==> config.mk <==
export PLATFORM = ihp-sg13g2
export DESIGN_NAME = pulse_period_meter_flat
export DESIGN_NICKNAME = d
export VERILOG_FILES = /design/src/rtl/pulse_period_meter_if.sv /design/src/rtl/pulse_period_meter.sv /design/src/flat_wrapper.sv
export SDC_FILE = /design/constraint.sdc
export NUM_CORES = 1
export LEC_CHECK = 0
export BUFFER_PORTS_ARGS = -buffer_cell sg13g2_buf_4
export CORE_ASPECT_RATIO = 2
export CORE_MARGIN = 22
export CORE_UTILIZATION = 40
export DETAILED_ROUTE_END_ITERATION = 12
export GPL_ROUTABILITY_DRIVEN = 1
export PLACE_DENSITY = 0.7
export SLEW_MARGIN = 20
export SYNTH_ARGS = -nofsm -noshare
export SYNTH_HDL_FRONTEND = slang
export SYNTH_SLANG_ARGS = --single-unit
==> constraint.sdc <==
create_clock -name clk -period 5.51 [get_ports clk]
set_input_delay 0.2755 -clock clk [delete_from_list [all_inputs] [get_ports clk]]
set_output_delay 0.2755 -clock clk [all_outputs]
set_load 0.02 [all_outputs]
==> src/rtl/pulse_period_meter_if.sv <==
// Control/result bundle for pulse_period_meter: start request with latched
// parameters going in, status and held measurement results coming out.
interface pulse_period_meter_if #(
    parameter int unsigned CNT_WIDTH = 32
);
    logic                 start;
    logic [7:0]           nper;
    logic [CNT_WIDTH-1:0] tout;
    logic                 busy;
    logic                 done;
    logic                 err;
    logic [CNT_WIDTH-1:0] period_o;
    logic [CNT_WIDTH-1:0] high_o;

    modport master (
        output start, nper, tout,
        input  busy, done, err, period_o, high_o
    );

    modport slave (
        input  start, nper, tout,
        output busy, done, err, period_o, high_o
    );
endinterface

==> src/rtl/pulse_period_meter.sv <==
// Measures clk cycles spanning nper periods of an asynchronous square wave, with timeout.
// High-time (duty) measurement is built only when PPM_DUTY_MEASURE_EN is defined.
module pulse_period_meter #(
    parameter int unsigned CNT_WIDTH = 32
) (
    input  logic                  clk,
    input  logic                  reset,
    input  logic                  pulse_i,
    pulse_period_meter_if.slave   bus
);
    localparam int unsigned CW = CNT_WIDTH;

    typedef enum logic [1:0] {StIdle, StWaitFirst, StMeasure, StDone} state_e;

    state_e          state_q, state_d;
    logic            sync1_q, sync2_q, dly_q;
    logic [7:0]      nper_q, nper_d;
    logic [7:0]      edge_q, edge_d;
    logic [CW-1:0]   tout_q, tout_d;
    logic [CW-1:0]   since_q, since_d;
    logic [CW-1:0]   cyc_q, cyc_d;
    logic [CW-1:0]   period_q, period_d;
    logic            err_q, err_d;

    logic            rise;
    logic            tmo;
    logic [CW-1:0]   since_inc, cyc_inc;
    logic [7:0]      edge_inc;

    assign rise      = sync2_q & ~dly_q;
    assign tmo       = (tout_q != '0) && (since_q == tout_q);
    assign since_inc = (since_q == '1) ? since_q : since_q + CW'(1);
    assign cyc_inc   = (cyc_q == '1) ? cyc_q : cyc_q + CW'(1);
    assign edge_inc  = edge_q + 8'd1;

`ifdef PPM_DUTY_MEASURE_EN
    logic [CW-1:0] high_q, high_d;
    logic [CW-1:0] high_res_q, high_res_d;
    logic [CW-1:0] high_inc;

    assign high_inc = (high_q == '1) ? high_q : high_q + CW'(1);
`endif

    always_ff @(posedge clk or posedge reset) begin
        if (reset) begin
            sync1_q <= 1'b0;
            sync2_q <= 1'b0;
            dly_q   <= 1'b0;
        end else begin
            sync1_q <= pulse_i;
            sync2_q <= sync1_q;
            dly_q   <= sync2_q;
        end
    end

    always_ff @(posedge clk or posedge reset) begin
        if (reset) begin
            state_q  <= StIdle;
            nper_q   <= '0;
            edge_q   <= '0;
            tout_q   <= '0;
            since_q  <= '0;
            cyc_q    <= '0;
            period_q <= '0;
            err_q    <= 1'b0;
        end else begin
            state_q  <= state_d;
            nper_q   <= nper_d;
            edge_q   <= edge_d;
            tout_q   <= tout_d;
            since_q  <= since_d;
            cyc_q    <= cyc_d;
            period_q <= period_d;
            err_q    <= err_d;
        end
    end

`ifdef PPM_DUTY_MEASURE_EN
    always_ff @(posedge clk or posedge reset) begin
        if (reset) begin
            high_q     <= '0;
            high_res_q <= '0;
        end else begin
            high_q     <= high_d;
            high_res_q <= high_res_d;
        end
    end
`endif

    always_comb begin
        state_d  = state_q;
        nper_d   = nper_q;
        edge_d   = edge_q;
        tout_d   = tout_q;
        since_d  = since_q;
        cyc_d    = cyc_q;
        period_d = period_q;
        err_d    = err_q;
`ifdef PPM_DUTY_MEASURE_EN
        high_d     = high_q;
        high_res_d = high_res_q;
`endif
        unique case (state_q)
            StIdle: begin
                if (bus.start) begin
                    nper_d  = (bus.nper == 8'd0) ? 8'd1 : bus.nper;
                    tout_d  = bus.tout;
                    since_d = '0;
                    state_d = StWaitFirst;
                end
            end
            StWaitFirst: begin
                if (rise) begin
                    since_d = '0;
                    cyc_d   = '0;
                    edge_d  = '0;
`ifdef PPM_DUTY_MEASURE_EN
                    high_d  = '0;
`endif
                    state_d = StMeasure;
                end else if (tmo) begin
                    err_d    = 1'b1;
                    period_d = '0;
`ifdef PPM_DUTY_MEASURE_EN
                    high_res_d = '0;
`endif
                    state_d  = StDone;
                end else begin
                    since_d = since_inc;
                end
            end
            StMeasure: begin
                cyc_d = cyc_inc;
`ifdef PPM_DUTY_MEASURE_EN
                if (sync2_q) high_d = high_inc;
`endif
                if (rise) begin
                    since_d = '0;
                    edge_d  = edge_inc;
                    // The closing edge cycle is included, so N periods of P give exactly N*P.
                    if (edge_inc == nper_q) begin
                        period_d = cyc_inc;
`ifdef PPM_DUTY_MEASURE_EN
                        high_res_d = high_inc;
`endif
                        err_d    = 1'b0;
                        state_d  = StDone;
                    end
                end else if (tmo) begin
                    err_d    = 1'b1;
                    period_d = '0;
`ifdef PPM_DUTY_MEASURE_EN
                    high_res_d = '0;
`endif
                    state_d  = StDone;
                end else begin
                    since_d = since_inc;
                end
            end
            StDone: begin
                state_d = StIdle;
            end
            default: begin
                state_d = StIdle;
            end
        endcase
    end

    assign bus.busy     = (state_q == StWaitFirst) || (state_q == StMeasure);
    assign bus.done     = (state_q == StDone);
    assign bus.err      = err_q;
    assign bus.period_o = period_q;
`ifdef PPM_DUTY_MEASURE_EN
    assign bus.high_o   = high_res_q;
`else
    assign bus.high_o   = '0;
`endif

endmodule

==> src/flat_wrapper.sv <==
// flat-port wrapper written by rule: the top's interface ports become plain ports
module pulse_period_meter_flat 
#(
    parameter int unsigned CNT_WIDTH = 32
)
  (clk, reset, pulse_i, bus_start, bus_nper, bus_tout, bus_busy, bus_done, bus_err, bus_period_o, bus_high_o);
  pulse_period_meter_if #(.CNT_WIDTH(CNT_WIDTH)) bus_i ();
  input  logic clk;
  input  logic reset;
  input  logic pulse_i;
  input wire logic [$bits(bus_i.start)-1:0] bus_start;
  input wire logic [$bits(bus_i.nper)-1:0] bus_nper;
  input wire logic [$bits(bus_i.tout)-1:0] bus_tout;
  output wire logic [$bits(bus_i.busy)-1:0] bus_busy;
  output wire logic [$bits(bus_i.done)-1:0] bus_done;
  output wire logic [$bits(bus_i.err)-1:0] bus_err;
  output wire logic [$bits(bus_i.period_o)-1:0] bus_period_o;
  output wire logic [$bits(bus_i.high_o)-1:0] bus_high_o;
  assign bus_i.start = bus_start;
  assign bus_i.nper = bus_nper;
  assign bus_i.tout = bus_tout;
  assign bus_busy = bus_i.busy;
  assign bus_done = bus_i.done;
  assign bus_err = bus_i.err;
  assign bus_period_o = bus_i.period_o;
  assign bus_high_o = bus_i.high_o;
  pulse_period_meter #(.CNT_WIDTH(CNT_WIDTH)) u_core (.clk(clk), .reset(reset), .pulse_i(pulse_i), .bus(bus_i));
endmodule
==> ihp-sg13g2_excerpts/config.mk <==
# Excerpt of ihp-sg13g2/config.mk
# A value set with ?= is a default, which the design's own settings replace.
export DONT_USE_CELLS += \
sg13g2_lgcp_1 \
sg13g2_sighold \
sg13g2_slgcp_1 \
sg13g2_dfrbp_2
export IO_PLACER_V ?= Metal2
export IO_PLACER_H ?= Metal3
export MIN_ROUTING_LAYER    ?= Metal2
export MAX_ROUTING_LAYER    ?= Metal5
==> ihp-sg13g2_excerpts/tech.lef <==
# Excerpt of ihp-sg13g2/lef/sg13g2_tech.lef
LAYER Metal1
  TYPE ROUTING ;
  DIRECTION HORIZONTAL ;
  PITCH 0.42 ;
  WIDTH 0.16 ;
END Metal1
LAYER Metal2
  TYPE ROUTING ;
  DIRECTION VERTICAL ;
  PITCH 0.48 ;
  WIDTH 0.20 ;
END Metal2
LAYER Metal3
  TYPE ROUTING ;
  DIRECTION HORIZONTAL ;
  PITCH 0.42 ;
  WIDTH 0.20 ;
END Metal3
LAYER Metal4
  TYPE ROUTING ;
  DIRECTION VERTICAL ;
  PITCH 0.48 ;
  WIDTH 0.20 ;
END Metal4
LAYER Metal5
  TYPE ROUTING ;
  DIRECTION HORIZONTAL ;
  PITCH 0.42 ;
  WIDTH 0.20 ;
END Metal5
# Excerpt of ihp-sg13g2/lef/sg13g2_stdcell.lef
SITE CoreSite
  CLASS CORE ;
  SIZE 0.48 BY 3.78 ;
END CoreSite
==> ihp-sg13g2_excerpts/setRC.tcl <==
# Excerpt of ihp-sg13g2/setRC.tcl
# kohm/um and pF/um, for estimates until the routed wires are extracted.
set_layer_rc -layer Metal2 -resistance 2.53519E-03 -capacitance 1.69121E-04
set_layer_rc -layer Metal3 -resistance 1.54329E-03 -capacitance 1.82832E-04
set_layer_rc -layer Metal4 -resistance 6.31424E-04 -capacitance 1.66454E-04
set_layer_rc -layer Metal5 -resistance 6.84051E-04 -capacitance 8.57431E-05
set_wire_rc -signal -resistance 2.07259E-03 -capacitance 1.73072E-04
set_wire_rc -clock -resistance 2.48603E-03 -capacitance 1.44812E-04
==> ihp-sg13g2_excerpts/cells.lib <==
/* Excerpt of the cell library that the flow read, with its values unchanged. It holds, for a
   selection of cell families, the type with the most total area after synthesis. Some cells of the
   worst setup path after layout are included. Some of that path's arcs have their delay table, with
   only the index points near the path's slews and loads. Of an arc's conditions, only those that
   set its delay on the path are kept. The other tables are samples, cut to their first index
   points. Everything else is left out. */
/* ihp-sg13g2/lib/sg13g2_stdcell_typ_1p20V_25C.lib */
library (sg13g2_stdcell_typ_1p20V_25C) {
  delay_model : table_lookup;
  capacitive_load_unit (1,pf);
  leakage_power_unit : "1pW";
  time_unit : "1ns";
  voltage_unit : "1V";
  input_threshold_pct_fall : 50;
  input_threshold_pct_rise : 50;
  nom_temperature : 25;
  nom_voltage : 1.2;
  output_threshold_pct_fall : 50;
  output_threshold_pct_rise : 50;
  slew_lower_threshold_pct_fall : 20;
  slew_lower_threshold_pct_rise : 20;
  slew_upper_threshold_pct_fall : 80;
  slew_upper_threshold_pct_rise : 80;
  operating_conditions (sg13g2_stdcell_typ_1p20V_25C) {
    process : 1;
    temperature : 25;
    voltage : 1.2;
  }
  lu_table_template (TIMING_DELAY_7x7ds1) {
    variable_1 : input_net_transition;
    variable_2 : total_output_net_capacitance;
  }
  power_lut_template (passive_POWER_7x1ds1) {
    variable_1 : input_transition_time;
  }
  cell (sg13g2_a221oi_1) {
    area : 14.5152;
    pin (Y) {
      direction : "output";
      function : "!((A1*A2)+(B1*B2)+C1)";
      timing () {
        related_pin : "B1";
        timing_sense : negative_unate;
        timing_type : combinational;
        when : "(A1 * !A2 * B2 * !C1)";
        cell_fall (TIMING_DELAY_7x7ds1) {
          index_1 ("0.0966, 0.174");
          index_2 ("0.001, 0.0234");
          values ( \
            "0.0772352, 0.182867", \
            "0.0973099, 0.22022" \
          );
        }
      }
    }
    pin (A1) {
      direction : "input";
      capacitance : 0.00296655;
    }
    pin (A2) {
      direction : "input";
      capacitance : 0.00300247;
    }
    pin (B1) {
      direction : "input";
      capacitance : 0.00292453;
    }
    pin (B2) {
      direction : "input";
      capacitance : 0.00302059;
    }
    pin (C1) {
      direction : "input";
      capacitance : 0.0028559;
    }
  }
  cell (sg13g2_and3_1) {
    area : 12.7008;
    pin (X) {
      direction : "output";
      function : "(A*B*C)";
      timing () {
        related_pin : "B";
        timing_sense : positive_unate;
        timing_type : combinational;
        cell_rise (TIMING_DELAY_7x7ds1) {
          index_1 ("0.174, 0.3294, 0.6408");
          index_2 ("0.001, 0.0234");
          values ( \
            "0.152556, 0.230409", \
            "0.186527, 0.267492", \
            "0.234867, 0.322889" \
          );
        }
      }
    }
    pin (A) {
      direction : "input";
      capacitance : 0.00253572;
    }
    pin (B) {
      direction : "input";
      capacitance : 0.00251441;
    }
    pin (C) {
      direction : "input";
      capacitance : 0.00252248;
    }
  }
  cell (sg13g2_and4_1) {
    area : 14.5152;
    pin (X) {
      direction : "output";
      function : "(A*B*C*D)";
      timing () {
        related_pin : "B";
        timing_sense : positive_unate;
        timing_type : combinational;
        cell_rise (TIMING_DELAY_7x7ds1) {
          index_1 ("0.0966, 0.174, 0.3294");
          index_2 ("0.001, 0.0234");
          values ( \
            "0.157046, 0.240545", \
            "0.18056, 0.26552", \
            "0.217087, 0.304998" \
          );
        }
      }
    }
    pin (A) {
      direction : "input";
      capacitance : 0.00236977;
    }
    pin (B) {
      direction : "input";
      capacitance : 0.00249579;
    }
    pin (C) {
      direction : "input";
      capacitance : 0.00249119;
    }
    pin (D) {
      direction : "input";
      capacitance : 0.00249915;
    }
  }
  cell (sg13g2_buf_1) {
    area : 7.2576;
    pin (X) {
      direction : "output";
      function : "A";
      timing () {
        related_pin : "A";
        timing_sense : positive_unate;
        timing_type : combinational;
        cell_rise (TIMING_DELAY_7x7ds1) {
          index_1 ("0.0186, 0.0966, 0.174, 0.3294");
          index_2 ("0.0234, 0.039, 0.0648");
          values ( \
            "0.115315, 0.158891, 0.230819", \
            "0.149228, 0.192875, 0.26469", \
            "0.170779, 0.214343, 0.286279", \
            "0.202704, 0.246186, 0.317797" \
          );
        }
      }
    }
    pin (A) {
      direction : "input";
      capacitance : 0.00226339;
    }
  }
  cell (sg13g2_dfrbpq_1) {
    area : 48.9888;
    cell_leakage_power : 510.516;
    pin (Q) {
      direction : "output";
      function : "IQ";
      timing () {
        related_pin : "CLK";
        timing_sense : non_unate;
        timing_type : rising_edge;
        cell_rise (TIMING_DELAY_7x7ds1) {
          index_1 ("0.0186, 0.0966, 0.174");
          index_2 ("0.0234, 0.039");
          values ( \
            "0.221556, 0.264872", \
            "0.259702, 0.303134", \
            "0.28525, 0.328671" \
          );
        }
      }
    }
    pin (CLK) {
      direction : "input";
      capacitance : 0.00276968;
      internal_power () {
        rise_power (passive_POWER_7x1ds1) {
          index_1 ("0.0186, 0.0966, 0.174");
          values ( \
            "0.0110468, 0.0106605, 0.0106869" \
          );
        }
      }
    }
    pin (D) {
      direction : "input";
      capacitance : 0.00141962;
    }
    pin (RESET_B) {
      direction : "input";
      capacitance : 0.00508666;
    }
    ff (IQ,IQN) {
      clear : "RESET_B'";
      clocked_on : "CLK";
      next_state : "D";
    }
  }
  cell (sg13g2_mux2_1) {
    area : 18.144;
    cell_leakage_power : 246.339;
    pin (X) {
      direction : "output";
      function : "(!S*A0)+(S*A1)";
      timing () {
        related_pin : "S";
        timing_sense : negative_unate;
        timing_type : combinational;
        when : "(A0 * !A1)";
        cell_fall (TIMING_DELAY_7x7ds1) {
          index_1 ("0.174, 0.3294");
          index_2 ("0.001, 0.0234");
          values ( \
            "0.193266, 0.259153", \
            "0.223782, 0.289763" \
          );
        }
      }
    }
    pin (A0) {
      direction : "input";
      capacitance : 0.00278055;
    }
    pin (A1) {
      direction : "input";
      capacitance : 0.00288461;
    }
    pin (S) {
      direction : "input";
      capacitance : 0.00505031;
    }
  }
  cell (sg13g2_nor4_2) {
    area : 21.7728;
    pin (Y) {
      direction : "output";
      function : "!(A+B+C+D)";
      timing () {
        related_pin : "A";
        timing_sense : negative_unate;
        timing_type : combinational;
        cell_rise (TIMING_DELAY_7x7ds1) {
          index_1 ("0.0186, 0.0966, 0.174");
          index_2 ("0.001, 0.0468, 0.078");
          values ( \
            "0.111204, 0.386114, 0.570494", \
            "0.13666, 0.41212, 0.597162", \
            "0.153314, 0.431654, 0.616906" \
          );
        }
      }
    }
    pin (A) {
      direction : "input";
      capacitance : 0.00575888;
    }
    pin (B) {
      direction : "input";
      capacitance : 0.00571716;
    }
    pin (C) {
      direction : "input";
      capacitance : 0.00567206;
    }
    pin (D) {
      direction : "input";
      capacitance : 0.00553397;
    }
  }
  cell (sg13g2_o21ai_1) {
    area : 9.072;
    cell_leakage_power : 126.64;
    pin (Y) {
      direction : "output";
      function : "!((A1+A2)*B1)";
    }
    pin (A1) {
      direction : "input";
      capacitance : 0.00337155;
    }
    pin (A2) {
      direction : "input";
      capacitance : 0.0033406;
    }
    pin (B1) {
      direction : "input";
      capacitance : 0.00320963;
    }
  }
}
Yosys cells after proc, flatten, opt, wreduce, memory -nomap -nowiden
Cells that the tools add are included.

Register bits: 150. Bits of input ports: 44. Output and inout port bits: 67. Word-level logic and storage cells: 72.

$add $sub $neg: 3. Eq/ne operators: 14. Multiplexer cells: 28. Bitwise operators: 2. Reductions and logical operators: 14.

Operators by type and width (count): 32-bit 2-to-1 mux (10); 32-bit one-hot mux with 2 select lines (3); 32-bit by 1-bit adder with 32-bit output, second input constant (2); 32-bit equality test, second input constant (2); 32-bit equality test (1); 32-bit nonzero test (1); 8-bit 2-to-1 mux (3); 8-bit one-hot mux with 2 select lines (1); 2-bit 2-to-1 mux (5); 8-bit by 1-bit adder with 8-bit output, second input constant (1); 8-bit equality test (1); 8-bit logical NOT (1); 2-bit one-hot mux with 4 select lines (1); 3-bit by 2-bit inequality test with 1-bit output, second input constant (2); 2-bit AND reduction (3); 3-bit AND reduction (2); 2-bit equality test, second input constant (2); 1-bit 2-to-1 mux (4); 2-bit by 1-bit inequality test with 1-bit output, second input constant (2); 2-bit inequality test, second input constant (2); 4-bit AND reduction (1); 2-bit nonzero test (2); 3-bit inequality test, second input constant (1); 2-bit by 1-bit equality test with 1-bit output, second input constant (1); other kinds (7) (7).

Depth between registers and ports, before layout
Depth after elaboration: 5. Gate-level depth with buffers: 13. Mapped depth without buffers: 7.

Worst setup path after synthesis
OpenSTA, ideal clock, no wires.

Path type: flip-flop to flip-flop. Start: register u_core.edge_q[3]. End: register u_core.period_q[5], in the netlist u_core.bus.period_o[5]. Setup time: 0.122 ns. Data arrival time: 1.477 ns. Data required time: 5.388 ns. Slack: 3.911 ns. Cell stages (with the launch flop): 12. Path buffers: 5. Period minus slack after synthesis: 1.599 ns. Cell sequence: dfrbpq_1 -> buf_2 -> and4_1 -> buf_4 -> and4_1 -> xnor2_1 -> nor4_2 -> and3_1 -> buf_2 -> buf_8 -> buf_8 -> mux2_1.

Word-level cells in the longest chain between the ends: 4.

RTL lines: start, declared (line pulse_period_meter.sv:18) `logic [7:0] edge_q, edge_d;`; start signal, assigned (line pulse_period_meter.sv:69) `edge_q <= edge_d;`; 8-bit by 1-bit adder with 8-bit output (line pulse_period_meter.sv:34) `assign edge_inc = edge_q + 8'd1;`; 8-bit equality test (line pulse_period_meter.sv:141) `if (edge_inc == nper_q) begin`; 3-bit inequality test (no source line); 3-bit AND reduction (no source line); end signal, assigned (line pulse_period_meter.sv:73) `period_q <= period_d;`; end, declared (line pulse_period_meter.sv:22) `logic [CW-1:0] period_q, period_d;`.

Every way passes these cells. A chain may end at the register's enable or synchronous reset.

Worst setup path in the final report
Start: register u_core.edge_q[1]. End: register u_core.period_q[2], in the netlist u_core.bus.period_o[2].

Same word-level chain as after synthesis.

The excerpt's cells in the synthesized netlist
Instances and area: dfrbpq_1 (count 150, area of all instances 7348.3 µm²); mux2_1 (count 71, area of all instances 1288.2 µm²); o21ai_1 (count 135, area of all instances 1224.7 µm²); buf_1 (count 71, area of all instances 515.3 µm²); nor4_2 (count 11, area of all instances 239.5 µm²); and4_1 (count 15, area of all instances 217.7 µm²); and3_1 (count 10, area of all instances 127.0 µm²); a221oi_1 (count 5, area of all instances 72.6 µm²); other types (28) (count 568, area of all instances 6072.2 µm²); all cells (count 1036, area of all instances 17105.6 µm²).

Worst setup path after layout, arc by arc
Loads are pin plus wire capacitance. Wire resistance can move a delay away from a plain table lookup.

Path type: flip-flop to flip-flop. Launch clock arrival: 0.2898 ns.

Arcs: dfrbpq_1 (arc CLK -> Q, transitions rise -> rise, wire delay to the input 0.0000 ns, slew at the input 0.0200 ns, load 0.0335 pF, cell delay 0.2502 ns, output arrival 0.5401 ns); and4_1 (arc B -> X, transitions rise -> rise, wire delay to the input 0.0002 ns, slew at the input 0.1412 ns, load 0.0082 pF, cell delay 0.1977 ns, output arrival 0.7379 ns); buf_1 (arc A -> X, transitions rise -> rise, wire delay to the input 0.0001 ns, slew at the input 0.0580 ns, load 0.0361 pF, cell delay 0.1674 ns, output arrival 0.9054 ns); a221oi_1 (arc B1 -> Y, transitions rise -> fall, wire delay to the input 0.0004 ns, slew at the input 0.1525 ns, load 0.0063 pF, cell delay 0.1199 ns, output arrival 1.0257 ns); nor4_2 (arc A -> Y, transitions fall -> rise, wire delay to the input 0.0000 ns, slew at the input 0.0950 ns, load 0.0186 pF, cell delay 0.2416 ns, output arrival 1.2674 ns); and3_1 (arc B -> X, transitions rise -> rise, wire delay to the input 0.0003 ns, slew at the input 0.2255 ns, load 0.0223 pF, cell delay 0.2388 ns, output arrival 1.5065 ns); buf_1 (arc A -> X, transitions rise -> rise, wire delay to the input 0.0002 ns, slew at the input 0.1084 ns, load 0.0423 pF, cell delay 0.2049 ns, output arrival 1.7116 ns); buf_1 (arc A -> X, transitions rise -> rise, wire delay to the input 0.0008 ns, slew at the input 0.1773 ns, load 0.0437 pF, cell delay 0.2276 ns, output arrival 1.9400 ns); buf_1 (arc A -> X, transitions rise -> rise, wire delay to the input 0.0008 ns, slew at the input 0.1834 ns, load 0.0565 pF, cell delay 0.2642 ns, output arrival 2.2051 ns); mux2_1 (arc S -> X, transitions rise -> fall, wire delay to the input 0.0015 ns, slew at the input 0.2348 ns, load 0.0045 pF, cell delay 0.2155 ns, output arrival 2.4221 ns).

Data arrival time: 2.4222 ns. Data required time: 5.6776 ns. Slack: 3.2555 ns.

==> metrics.cfg <==
[critical_path]
critical_path.max_stage_delay_ns=0.26
crit_family=buffers and inverters
critPathArrivalTime_ns=2.42
crit_type=reg2reg
crit_path_max_fanout=8
worstPathRequired_ns=5.68
path_buf_inv=4
start_kind=flop
cpMostUsedCell=buf_1
critPathCaptureType=flop
crit_chain=and4_1, buf_1, a221oi_1, nor4_2, and3_1, buf_1, buf_1, buf_1, mux2_1
cp_slowest_cell=buf_1

[layout]
fillers=2451
nNetsFinal=1190
drive_above_1_share_pct=15.0
syn_to_final_growth_pct=15.3
diodes=0
multi_input_area_sq_um=7830
design_area_sq_um=19700
ff_latch_area_sq_um=7350

[yosys]
ys.flop_type=dfrbpq_1
synth_xor_area_share_pct=3.82
synth.cell_area_sq_um=17100
yosys_warnings=1
syn_avg_cell_area_sq_um=16.5
synth.distinct_cells=36
synth_comb_area_leader=simple AND/OR/NAND/NOR gates
ys_seq_area_share_pct=43.0
synthMuxAreaShare_pct=7.53
synthCells=1036
synth-compound-area-share_pct=13.2
synth.largest_area_cell=dfrbpq_1
synthTopCellsByArea=dfrbpq_1 (43%), mux2_1 (7.5%), o21ai_1 (7.2%)
ys_seq_elements=150
yosysTopAreaCellShare_pct=43.0
synth-simple-area-share_pct=21.3

[sta]
finalCritPeriodShare_pct=40.9
finalHoldViolCount=0
max_clock_freq_ghz=0.444
tightestPinTransition_ns=0.510
timing.final.ws_setup_ns=3.26
slew_headroom_pct=79.6
period_needed_ns=2.25
fanout_violations=1
finalMaxSlewViolations=0
skew_ns=0.00782
finalSetupTns_ns=0
setup_viol=0
rsz0062_at_grt=no

[clocking]
htreeDepth=5
clkSinkCount=150
cts_tree=built
cts_buffers=49
cts_root_buf=buf_16
cts-resized-gates=0
postCtsSetupRepairBufs=0
clk_latency_ns=0.29
clk_pin_slew_ns=0.02
cts_buffer_depth=3
hold_buffers=0

[status]
outcome=complete, but fails checks
violations=fanout limit

[die]
num_rows=77
core_area_sq_um=42500
tapCellCount=0
io_pins=111
dieArea_sq_um=64000
die_x_um=190
die_h_um=336
initial_core_util_pct=40.3

[power]
power_density_nw_per_um2=223
max-vdd-ir-drop_mv=4.29
clkPwrFrac_pct=39.9
combPwrFrac_pct=18.1
p_int_mw=3.35
p_switching_mw=1.04
p_sw_share_pct=23.6
p_leak_nw=1560
seq_power_share_pct=42.0

[place]
place_area_sq_um=17400
post-dp-hpwl_um=27600
place_congestion=0.525
portBuffers=78
dpl_worst_slack_ns=3.28

[routing]
dr.first_iter.drc_count=630
viasPerCell=6.89
wl_per_cell_um=30.7
dr_wl_metal3_um=13000
routed_wl_um=35400
top_layer=Metal5
wl_metal4_um=2740
first_pass_iters=5
num_vias=7949
drtAntennaViolNets=0
wl_metal2_um=19700
route.detailed.drc=0

[global_routing]
grt.total_usage_pct=7.58
grt_max_degree=17
grt_overflow=0
grt_pass1_wl_um=54700
antenna_found_initial=0
grt_pass1_vias=7750

[job]
drv.max_cap_violation_count=0

[min_path]
hold_path.class=in2reg

## layout make-up
class	count	area share, %
Tie cell	32	1.18
Sequential cell	150	37.3
Multi-Input combinational cell	700	39.7
Clock inverter	10	0.276
Clock buffer	49	11.3
Timing Repair Buffer	167	9.02
Inverter	46	1.27
## placed cells by master (no fill, tap or decap)
cell type | Yosys | routed
a221oi_1 | 5 | 5
buf_16 | 0 | 49
nand2_1 | 50 | 50
nand3b_1 | 7 | 7
nor2_2 | 2 | 2
nor4_1 | 22 | 22
nor3_1 | 21 | 21
or3_2 | 1 | 1
dfrbpq_1 | 150 | 150
nand3_1 | 44 | 44
mux2_1 | 71 | 71
or3_1 | 9 | 9
nor2_1 | 33 | 33
nor2b_1 | 11 | 11
nand2b_1 | 16 | 16
tielo | 1 | 32
nor2b_2 | 30 | 30
xor2_1 | 39 | 39
o21ai_1 | 135 | 135
buf_1 | 71 | 89
nor3_2 | 1 | 1
xnor2_1 | 6 | 6
or4_1 | 7 | 7
a22oi_1 | 15 | 15
nor4_2 | 11 | 11
and2_1 | 19 | 19
nand4_1 | 32 | 32
a21oi_1 | 48 | 48
and4_2 | 1 | 1
inv_1 | 46 | 56
or2_1 | 11 | 11
and4_1 | 15 | 15
buf_4 | 19 | 78
and3_1 | 10 | 10
a21o_1 | 28 | 28
## cells in the mapped netlist, types with 15 or more instances
cell,number
and4_1,15
nor3_1,21
a21o_1,28
dfrbpq_1,150
nor2b_2,30
nor4_1,22
buf_8,30
nand3_1,44
nand2_1,50
a22oi_1,15
a21oi_1,48
mux2_1,71
inv_1,46
buf_2,19
and2_1,19
nand2b_1,16
o21ai_1,135
buf_4,19
buf_1,71
nand4_1,32
nor2_1,33
xor2_1,39
## per-stage QoR
stage                     std cells  power (mW)  hold WS (ns)  util [%]
after global placement         1095        2.63         0.184      41.1
after floorplan                1067        2.49         0.184         -
after global routing           1154        4.55        0.0170      46.4
after CTS                      1154        4.40        0.0294      46.4
final                          1154        4.39        0.0719      46.4
after detailed placement       1095        2.64         0.186      41.1
## registers in the layout (all words and copies together), names as in the netlist
| name | count |
|---|---|
| u_core.nper_q | 8 |
| u_core.state_q | 2 |
| u_core.cyc_q | 32 |
| u_core.bus.period_o | 32 |
| u_core.tout_q | 32 |
| u_core.sync2_q | 1 |
| u_core.sync1_q | 1 |
| u_core.dly_q | 1 |
| u_core.edge_q | 8 |
| u_core.since_q | 32 |
| u_core.bus.err | 1 |
## path summary, 6_finish.rpt
check | startpoint | end | slack (ns) | cells after the start
setup / recovery | u_core.edge_q[1] | u_core.bus.period_o[2] | 3.26 | 9
hold / removal | pulse_i | u_core.sync1_q | 0.07 | 1
setup reg to reg | u_core.edge_q[1] | u_core.bus.period_o[2] | 3.26 | 9
hold reg to reg | u_core.sync1_q | u_core.sync2_q | 0.19 | 0
max in group asynchronous | reset | u_core.cyc_q[18] | 4.03 | 7
min in group asynchronous | reset | u_core.since_q[9] | 0.35 | 2
## per-layer routing
layer   vias up  track usage, %
Metal4        2           0.624
Metal5        -               0
Metal3      353            9.62
Metal2     3670            21.5
Metal1     3924               -
## power groups by stage
stage / sequential (mW) / clock (mW) / combinational, mW
after global routing: 1.86 / 1.82 / 0.871
after detailed placement: 1.85 / 0 / 0.786
final: 1.84 / 1.75 / 0.796
after global placement: 1.85 / 0 / 0.775
after floorplan: 1.81 / 0 / 0.680
after CTS: 1.84 / 1.77 / 0.790
## cell families (layout without fill, tap and decap cells)
kind of cell | after synthesis | after routing
simple gates | 353 | 353
compound gates | 231 | 231
buf+inv | 185 | 272
flops | 150 | 150
mux | 71 | 71
xor+xnor | 45 | 45
other cells | 1 | 32
Power figures use the tool's default switching activity.
